==> src/rtl/btn_debounce.sv <==
// rtl/btn_debounce.sv - pushbutton conditioner: 2-flop sync, debounce FSM, press/release/long-press strobes
// All outputs are registered; strobes are single-cycle pulses.
module btn_debounce #(
  parameter int DEBOUNCE_CYCLES   = 1000000,
  parameter int LONG_PRESS_CYCLES = 100000000,
  parameter bit ACTIVE_LOW        = 1'b0
) (
  input  logic clk,
  input  logic rst,
  input  logic btn_in,
  output logic btn_level,
  output logic btn_press,
  output logic btn_release,
  output logic btn_long
);

  localparam int DW = $clog2(DEBOUNCE_CYCLES);
  localparam int HW = $clog2(LONG_PRESS_CYCLES + 1);
  localparam logic [DW-1:0] D_LAST = DW'(DEBOUNCE_CYCLES - 1);
  localparam logic [HW-1:0] H_LAST = HW'(LONG_PRESS_CYCLES - 1);
  localparam logic [HW-1:0] H_MAX  = HW'(LONG_PRESS_CYCLES);

  typedef enum logic [1:0] {
    IDLE         = 2'd0,
    PRESS_WAIT   = 2'd1,
    PRESSED      = 2'd2,
    RELEASE_WAIT = 2'd3
  } state_t;

  state_t        state, state_n;
  logic          s1, s2;
  logic [DW-1:0] dcnt, dcnt_n;
  logic [HW-1:0] hcnt, hcnt_n;
  logic          level_n, press_n, release_n, long_n;
  logic          btn_raw;

  // Normalise polarity before the synchronizer so reset loads "not pressed".
  assign btn_raw = btn_in ^ ACTIVE_LOW;

  always_ff @(posedge clk) begin
    if (rst) begin
      s1 <= 1'b0;
      s2 <= 1'b0;
    end else begin
      s1 <= btn_raw;
      s2 <= s1;
    end
  end

  always_ff @(posedge clk) begin
    if (rst) begin
      state       <= IDLE;
      dcnt        <= '0;
      hcnt        <= '0;
      btn_level   <= 1'b0;
      btn_press   <= 1'b0;
      btn_release <= 1'b0;
      btn_long    <= 1'b0;
    end else begin
      state       <= state_n;
      dcnt        <= dcnt_n;
      hcnt        <= hcnt_n;
      btn_level   <= level_n;
      btn_press   <= press_n;
      btn_release <= release_n;
      btn_long    <= long_n;
    end
  end

  always_comb begin
    state_n   = state;
    dcnt_n    = dcnt;
    hcnt_n    = hcnt;
    level_n   = btn_level;
    press_n   = 1'b0;
    release_n = 1'b0;
    long_n    = 1'b0;
    case (state)
      IDLE: begin
        level_n = 1'b0;
        if (s2) begin
          state_n = PRESS_WAIT;
          dcnt_n  = DW'(1);
        end else begin
          dcnt_n  = '0;
        end
      end
      PRESS_WAIT: begin
        if (!s2) begin
          state_n = IDLE;
          dcnt_n  = '0;
        end else if (dcnt == D_LAST) begin
          state_n = PRESSED;
          level_n = 1'b1;
          press_n = 1'b1;
          hcnt_n  = '0;
          dcnt_n  = '0;
        end else begin
          dcnt_n  = dcnt + DW'(1);
        end
      end
      PRESSED: begin
        // Threshold is judged on the current hcnt, so a release in the same
        // cycle still yields the long strobe; saturation prevents repeats.
        if (hcnt < H_MAX) hcnt_n = hcnt + HW'(1);
        if (hcnt == H_LAST) long_n = 1'b1;
        if (!s2) begin
          state_n = RELEASE_WAIT;
          dcnt_n  = DW'(1);
        end
      end
      RELEASE_WAIT: begin
        if (s2) begin
          state_n = PRESSED;
          dcnt_n  = '0;
        end else if (dcnt == D_LAST) begin
          state_n   = IDLE;
          level_n   = 1'b0;
          release_n = 1'b1;
          hcnt_n    = '0;
          dcnt_n    = '0;
        end else begin
          dcnt_n    = dcnt + DW'(1);
        end
      end
      default: state_n = IDLE;
    endcase
  end

endmodule

==> config.mk <==
export PLATFORM = asap7
export DESIGN_NAME = btn_debounce
export DESIGN_NICKNAME = d
export VERILOG_FILES = /design/src/rtl/btn_debounce.sv
export SDC_FILE = /design/constraint.sdc
export NUM_CORES = 1
export LEC_CHECK = 0
export BUFFER_PORTS_ARGS = -buffer_cell BUFx4_ASAP7_75t_R
export CAP_MARGIN = 20
export CORE_MARGIN = 2
export CORE_UTILIZATION = 45
export CORNER = BC
export CTS_CLUSTER_SIZE = 16
export DETAILED_ROUTE_END_ITERATION = 12
export PLACE_DENSITY = 0.75
export SYNTH_ARGS = -nofsm -noshare
export SYNTH_HDL_FRONTEND = slang
export SYNTH_SLANG_ARGS = --single-unit
==> constraint.sdc <==
# times in ps, capacitances in fF
create_clock -name clk -period 260 [get_ports clk]
set_input_delay 13 -clock clk [delete_from_list [all_inputs] [get_ports clk]]
set_output_delay 13 -clock clk [all_outputs]
set_load 5 [all_outputs]
# Word level (Yosys, flattened, before mapping)
# Cells that the tools add are included.
[op_classes] n_reduce_logical=9 mux=25 n_lt_le_gt_ge=1 eq_ne=14 bitwise=4 addsub=2
[ops] op="$mux 27" n=4
[ops] op="$pmux 27 s3" n=1
[ops] op="$mux 20" n=4
[ops] op="$pmux 20 s4" n=1
[ops] op="$add 27x1->27 const B" n=1
[ops] op="$eq 27x27->1 const B" n=1
[ops] op="$lt 27x27->1 const B" n=1
[ops] op="$add 20x1->20 const B" n=1
[ops] op="$eq 20x20->1 const B" n=1
[ops] op="$ne 2x2->1 const B" n=7
[ops] op="$mux 2" n=6
[ops] op="$pmux 2 s4" n=1
[ops] op="$reduce_and 4->1" n=2
[ops] op="$mux 1" n=7
[ops] op="$ne 3x3->1 const B" n=2
[ops] op="$reduce_bool 3->1" n=2
[ops] op="$reduce_or 3->1" n=2
[ops] op="$reduce_and 5->1" n=1
[ops] op="$eq 2x2->1 const B" n=2
[ops] op="$not 1->1" n=4
[ops] op="$pmux 1 s3" n=1
[ops] op="$eq 2x1->1 const B" n=1
[ops] op="$logic_not 2->1" n=1
[ops] op="$reduce_or 2->1" n=1
[word_totals] inputBits=3 word_cells=64 register_bits=55

# Longest topological paths before layout
# Gate-level depths: netlist of run 1.
[depth] word_depth=4 ltp_mapped=9 mapped_depth_nobuf=6

# Worst setup path before layout of run 1
# Ideal clock, no wire load.
[synth_timing] path_kind="register to register" start="reg hcnt[1]" end="reg hcnt[22]" path_stages_with_launch=8 path_buffers=1 path_slack_ps=1.8 arrival_ps=243.0 path_cell_list="DFFHQNx1 OR5x1 OR5x1 BUFx3 OR4x2 OR5x1 OAI21x1 AND3x2"
[synth_via] elab_chain_cells=3 word_cells_on_any_way=6 classes_between="1 x add/sub; 1 x order compare; 1 x eq/ne; 2 x mux; 1 x reduce/logical"
[synth_lines] item="start: declaration" line="33" text="logic [HW-1:0] hcnt, hcnt_n;"
[synth_lines] item="start signal: assignment" line="62" text="hcnt <= hcnt_n;"
[synth_lines] item="$add 27x1->27 or $lt 27x27->1 (tied branches)" line="105" text="if (hcnt < H_MAX) hcnt_n = hcnt + HW'(1);"
[synth_lines] item="$mux 27 or $ne 2x2->1 (tied branches)"
[synth_lines] item="$pmux 27 s3 or $reduce_and 4->1 (tied branches)"
# Several ways; a longest one is shown, not always the timed one. The select of a mux whose other input is x is not followed.
# A chain may end at the register's enable or synchronous reset.

# Worst setup path in the final report of run 1
[layout_timing] start="reg dcnt[4]" end="reg hcnt[16]"
[layout_via] elab_chain_cells=4 word_cells_on_any_way=5 classes_between="1 x eq/ne; 4 x mux"
[layout_lines] item="start: declaration" line="32" text="logic [DW-1:0] dcnt, dcnt_n;"
[layout_lines] item="start signal: assignment" line="61" text="dcnt <= dcnt_n;"
[layout_lines] item="$eq 20x20->1 *" line="92, 116"
[layout_lines] item="$mux 27 *"
[layout_lines] item="$mux 27, on equally long branches"
[layout_lines] item="$pmux 27 s3 *"
# Every way passes the cells marked *; elsewhere a longest branch is shown, timed or not. The select of a mux whose other input is x is not followed.

==> results.sh, run 1 <==
export IMPL_status="finished, final reports clean"
export IMPL_tightest_slew_ps=48.0
export IMPL_m2Wirelength_um=288
export IMPL_r2r_start="dcnt[4]"
export IMPL_cp_start_kind="flip-flop"
export IMPL_die_width_um=13.5
export IMPL_period_needed_ps=254
export IMPL_fillers=434
export IMPL_fin_area_um2=45.0
export IMPL_ys_seq_area_frac=0.397
export IMPL_drv_cap=0
export IMPL_timing_final_hold_violations=0
export IMPL_dpl_cell_count=388
export IMPL_grt_total_usage=0.0448
export IMPL_endpoint="hcnt[16]"
export IMPL_grt_pass1_wl_um=1130
export IMPL_cts_path_max_buffers=2
export IMPL_clock_root_buffer="BUFx2"
export IMPL_min_path_type="in -> reg"
export IMPL_std_cell_rows=34
export IMPL_most_common_layout_cells="DFFHQNx1 (55), INVx1 (30), AND3x1 (26)"
export IMPL_num_vias=2827
export IMPL_routedWlPerCell_um=1.65
export IMPL_crit_type="reg -> reg"
export IMPL_cts_clk_slew_worst_paths_ps=36
export IMPL_htree_levels=2
export IMPL_grt_setup_unrepaired="false"
export IMPL_dr_pass1_iters=2
export IMPL_core_um2=86.3
export IMPL_grt_overflow_total=0
export IMPL_required_ps=291
export IMPL_synth_area_um2=40.4
export IMPL_final_util=0.521
export IMPL_grt_pass1_vias=2602
export IMPL_cts_sinks=55
export IMPL_cts_buffers=5
export IMPL_n_antenna_cell=0
export IMPL_max_freq_ghz=3.93
export IMPL_final_setup_viol_count=0
export IMPL_design_portCount=7
export IMPL_max_slew_margin_rel=0.850
export IMPL_detail_route_antenna_nets=0
export IMPL_wl_m4_um=43
export IMPL_clk_latency_ps=43
export IMPL_fp_dieH_um=13.5
export IMPL_finalClockSkew_ps=4.58
export IMPL_cp_startpoint="dcnt[4]"
export IMPL_highest_layer="M5"
export IMPL_leakagePower_nw=29.6
export IMPL_multi_input_area_um2=21.8
export IMPL_vdd_drop_max_v=0.00405
export IMPL_drc_errors=0
export IMPL_routed_wl_um=665
export IMPL_arrival_ps=286
export IMPL_r2r_cells=7
export IMPL_dp_hpwl_um=471
export IMPL_cts_tree="done"
export IMPL_drv_slew=0
export IMPL_syn_nets=315
export IMPL_pwr_density_cell_nw_per_um2=12000
export IMPL_r2r_end="hcnt[16]"
export IMPL_gp_congestion=0.556
export IMPL_io_buffers=6
export IMPL_post_dp_cell_area_um2=43.2
export IMPL_worst_path_max_fanout=9
export IMPL_synth_cells=312
export IMPL_design_power_total_mw=0.538
export IMPL_grt_start_max_net_pins=22
export IMPL_finalNetCount=338
export IMPL_synth_seq_cells=55
export IMPL_endpoint_kind="flip-flop"
export IMPL_synth_avg_cell_area_um2=0.129
export IMPL_ys_warn_count=1
export IMPL_rrSetupSlack_ps=6
export IMPL_vias_per_cell=7.00
export IMPL_instances_no_fill=404
export IMPL_drt_iter0_markers=57
export IMPL_m3_wirelength_um=326
export IMPL_die_area_um2=182
export IMPL_start_util=0.468
export IMPL_regArea_um2=16.0
export IMPL_layout_commonest_cell="DFFHQNx1"
export IMPL_post_route_period_util=0.978
export IMPL_drive_above_1_share=0.283
export IMPL_syn_to_final_growth_pct=11.3
export IMPL_synth_distinct_cells=31
==> logic make-up after synthesis <==
group / count (synthesis) / synth area share
AND/OR/NAND/NOR: 130 / 0.303
AO/OA/AOI/OAI: 76 / 0.210
flip-flops: 55 / 0.397
buffers and inverters: 44 / 0.0625
XOR/XNOR: 7 / 0.0278
==> cell type report <==
class	count	share of cell area
tap	68	0.0441
sequential	55	0.357
timing repair buffer	30	0.0606
inverter	30	0.0292
multi-input combinational	213	0.486
clock buffer	8	0.0237
==> state kept, by name (all words and copies together) (netlist names) <==
name / cells
hcnt: 27
dcnt: 20
state: 2
btn_level: 1
btn_long: 1
btn_press: 1
btn_release: 1
s1: 1
s2: 1
==> through the flow <==
step | hold WS [ps] | TNS, ps | worst slack, ps
2_1_floorplan | 15.2 | 0 | 1.82
3_3_place_gp | 32.6 | -0.903 | -0.903
3_5_place_dp | 32.7 | -4.46 | -4.46
4_1_cts | 1.92 | 0 | 0.553
5_1_grt | 0.617 | 0 | 0.763
6_report | 2.56 | 0 | 5.70
==> power by group <==
part           switching [mW]  internal [mW]  total [mW]  leakage, nW
Sequential            0.00110          0.318       0.319         9.07
Clock                   0.102          0.105       0.207        0.902
Combinational         0.00665        0.00503      0.0117         19.6
Total                   0.110          0.428       0.538         29.6
==> cells in the mapped netlist, drive strengths merged <==
cell type  instances  area, um^2
AND4               4       0.408
OAI21             18        2.10
XNOR2              3       0.481
OR4               10        1.04
OA211              8       0.933
AOI221             1       0.204
AOI211             4       0.700
NAND3              1       0.160
INV               30        1.31
BUF               14        1.21
OR5               11        1.28
AO31               1       0.233
OA21               9       0.919
AND3              27        2.38
AO21              24        2.10
XOR2               4       0.642
DFFHQN            55        16.0
NAND2              8       0.700
AND5               1       0.117
AND2              16        1.40
AO32               6       0.700
OR3               29        2.71
OR2                9       0.816
NOR2              14        1.22
AOI21              5       0.583
==> worst min path at each step <==
stage / depth (start not counted) / end / from
2_1_floorplan: 1 / s1 / btn_in
3_3_place_gp: 2 / s1 / btn_in
3_5_place_dp: 2 / s1 / btn_in
4_1_cts: 3 / hcnt[9] / rst
5_1_grt: 3 / hcnt[9] / rst
6_report: 3 / hcnt[9] / rst
==> worst max-delay path, stage by stage (launching register included) <==
cell and delay, ps:
DFFHQNx1 50, OR2x2 27, OR5x1 37, OR5x1 34
OA211x2 34, BUFx3 24, OR3x1 24, AOI211x1 11
==> what timing repair did <==
| action | in CTS | in global routing |
|---|---|---|
| cloned | 0 | 0 |
| hold endpoints to repair | 7 | 0 |
| setup buffers | 1 | 4 |
| setup endpoints to repair | 1 | 3 |
| pin swaps | 1 | 2 |
| gates resized for setup | 1 | 0 |
| hold buffers | 3 | 0 |
==> metal layers <==
metal  GRT usage  up-vias
M1             -     1161
M2         0.108     1554
M3        0.0885      101
M4        0.0129       11
M5       0.00760        0
M6             0        0
M7             0        -
Power figures use the tool's default switching activity.
==> run 2: changes to the inputs <==
--- a/config.mk
+++ b/config.mk
@@ -12,7 +12,7 @@
 export CORNER = BC
 export CTS_CLUSTER_SIZE = 16
 export DETAILED_ROUTE_END_ITERATION = 12
-export PLACE_DENSITY = 0.75
+export PLACE_DENSITY = 0.73
 export SYNTH_ARGS = -nofsm -noshare
 export SYNTH_HDL_FRONTEND = slang
 export SYNTH_SLANG_ARGS = --single-unit
==> constraint.sdc (replaced) <==
# times in ps, capacitances in fF
create_clock -name clk -period 285 [get_ports clk]
set_input_delay 14.25 -clock clk [delete_from_list [all_inputs] [get_ports clk]]
set_output_delay 14.25 -clock clk [all_outputs]
set_load 5 [all_outputs]
==> results.sh, run 2 (synthesized netlist as in run 1, its figures left out) <==
export IMPL_routed_wl_um=647
export IMPL_required_ps=318
export IMPL_num_vias=2772
export IMPL_die_area_um2=182
export IMPL_drt_iter0_markers=63
export IMPL_endpoint_kind="flip-flop"
export IMPL_post_place_ws_ps=25.2
export IMPL_finalSetupTns_ps=0
export IMPL_fp_dieH_um=13.5
export IMPL_cts_path_max_buffers=2
export IMPL_p_int_mw=0.373
export IMPL_path_delay_family="simple AND/OR/NAND/NOR gates"
export IMPL_grt_pass1_wl_um=1110
export IMPL_pwr_share_comb=0.024
export IMPL_vdd_drop_max_v=0.00423
export IMPL_cts_tree="done"
export IMPL_largest_register="hcnt"
export IMPL_vias_per_cell=7.04
export IMPL_grt_pass1_vias=2593
export IMPL_cts_buffers=5
export IMPL_io_buffers=6
export IMPL_worst_path_max_fanout=17
export IMPL_max_slew_margin_rel=0.748
export IMPL_critical_path_max_stage_delay_ps=50
export IMPL_timing_critical_path_buf_inv=1
export IMPL_post_route_period_util=0.951
export IMPL_syn_to_final_growth_pct=9.53
export IMPL_grt_total_usage=0.0448
export IMPL_dr_pass1_iters=3
export IMPL_m2Wirelength_um=280
export IMPL_cpMostUsedCell="OR5x1"
export IMPL_finalNetCount=328
export IMPL_design_portCount=7
export IMPL_fillers=412
export IMPL_grt_overflow_total=0
export IMPL_final_util=0.513
export IMPL_start_util=0.468
export IMPL_dp_hpwl_um=457
export IMPL_std_cell_rows=34
export IMPL_p_sw_frac=0.226
export IMPL_tightest_slew_ps=80.5
export IMPL_pwr_share_clk=0.372
export IMPL_timing_final_hold_violations=0
export IMPL_cp_start_kind="flip-flop"
export IMPL_largestRegisters="hcnt (27), dcnt (20), state (2)"
export IMPL_crit_slowest_cell="DFFHQNx1"
export IMPL_layout_commonest_cell="DFFHQNx1"
export IMPL_drv_cap=0
export IMPL_arrival_ps=304
export IMPL_fin_ws_ps=14.0
export IMPL_n_antenna_cell=0
export IMPL_drive_above_1_share=0.258
export IMPL_grt_setup_unrepaired="false"
export IMPL_final_setup_viol_count=0
export IMPL_m3_wirelength_um=327
export IMPL_pwr_density_cell_nw_per_um2=10900
export IMPL_power_frac_seq=0.604
export IMPL_cp_cell_sequence="OR2x2 > OR5x1 > OR5x1 > OA211x2 > BUFx6f > OR3x1 > AOI211x1"
export IMPL_largest_register_ffs=27
export IMPL_detail_route_antenna_nets=0
export IMPL_gp_congestion=0.547
export IMPL_finalClockSkew_ps=6.41
export IMPL_htree_levels=2
export IMPL_routedWlPerCell_um=1.64
export IMPL_grt_start_max_net_pins=25
export IMPL_most_common_layout_cells="DFFHQNx1 (55), INVx1 (30), AND3x1 (26)"
export IMPL_drc_errors=0
export IMPL_core_um2=86.3
export IMPL_wl_m4_um=30
export IMPL_crit_type="reg -> reg"
export IMPL_clk_latency_ps=45
export IMPL_period_needed_ps=271
export IMPL_max_freq_ghz=3.69
export IMPL_cts_sinks=55
export IMPL_clock_root_buffer="BUFx2"
export IMPL_cts_clk_slew_worst_paths_ps=41
export IMPL_leakagePower_nw=27.9
export IMPL_drv_slew=0
export IMPL_p_sw_mw=0.109
export IMPL_die_width_um=13.5
export IMPL_min_path_type="in -> reg"
export IMPL_status="finished, final reports clean"
-- run 2: changes by cell type in the layout (fill, tap and decap cells not counted), sizes merged --
cell / previous run / this run
INV: 30 / 31
CKINVDC: 0 / 1
BUF: 38 / 26
-- run 2: final timing paths --
path | end | depth (start not counted) | slack [ps] | startpoint
max | hcnt[19] | 7 | 14 | dcnt[4]
min | s1 | 4 | 5 | btn_in
max reg2reg | hcnt[19] | 7 | 14 | dcnt[4]
min reg2reg | s2 | 1 | 36 | s1
-- run 2: cell type report --
class / instances / area [um^2] / area share
timing repair buffer: 20 / 1.88 / 0.0425
sequential: 55 / 16.0 / 0.363
multi-input combinational: 213 / 21.8 / 0.493
tap: 68 / 1.98 / 0.0448
clock buffer: 6 / 0.802 / 0.0181
clock inverter: 2 / 0.394 / 0.00890
inverter: 30 / 1.31 / 0.0297
-- run 2: power groups by stage --
stage,combinational [mW],sequential (mW),clock [mW]
CTS,0.0114,0.291,0.180
global placement,0.0101,0.302,0
global route,0.0122,0.291,0.188
detailed placement,0.0102,0.302,0
floorplan,0.00820,0.302,0
finish,0.0117,0.291,0.179
-- run 2: tightest hold or removal path, cell delays in order --
cell	delay (ps)
BUFx2	10
BUFx4	17
BUFx2	12
AND2x2	12
-- run 2: per-layer routing --
layer	GRT usage	vias to the layer above	share of wire
M7	0	-	0
M1	-	1141	-
M3	0.0940	84	0.51
M6	0	0	0
M4	0.0135	12	0.046
M2	0.100	1535	0.43
M5	0.00828	0	0.014
-- run 2: stage by stage --
step / instances / instance area [um^2] / hold WS (ps) / power (mW)
after floorplan: 312 / 40.4 / 16.4 / 0.310
after global placement: 381 / 42.7 / 33.0 / 0.312
after detailed placement: 381 / 42.7 / 34.1 / 0.312
after CTS: 393 / 44.2 / 0.340 / 0.482
after global routing: 394 / 44.2 / 2.91 / 0.491
final: 394 / 44.2 / 5.41 / 0.482
-- run 2: timing repair --
action                                 CTS  global route
endpoints found under the hold margin    8             1
hold buffers                             4             1
resized for setup                        0             0
setup buffers                            0             0
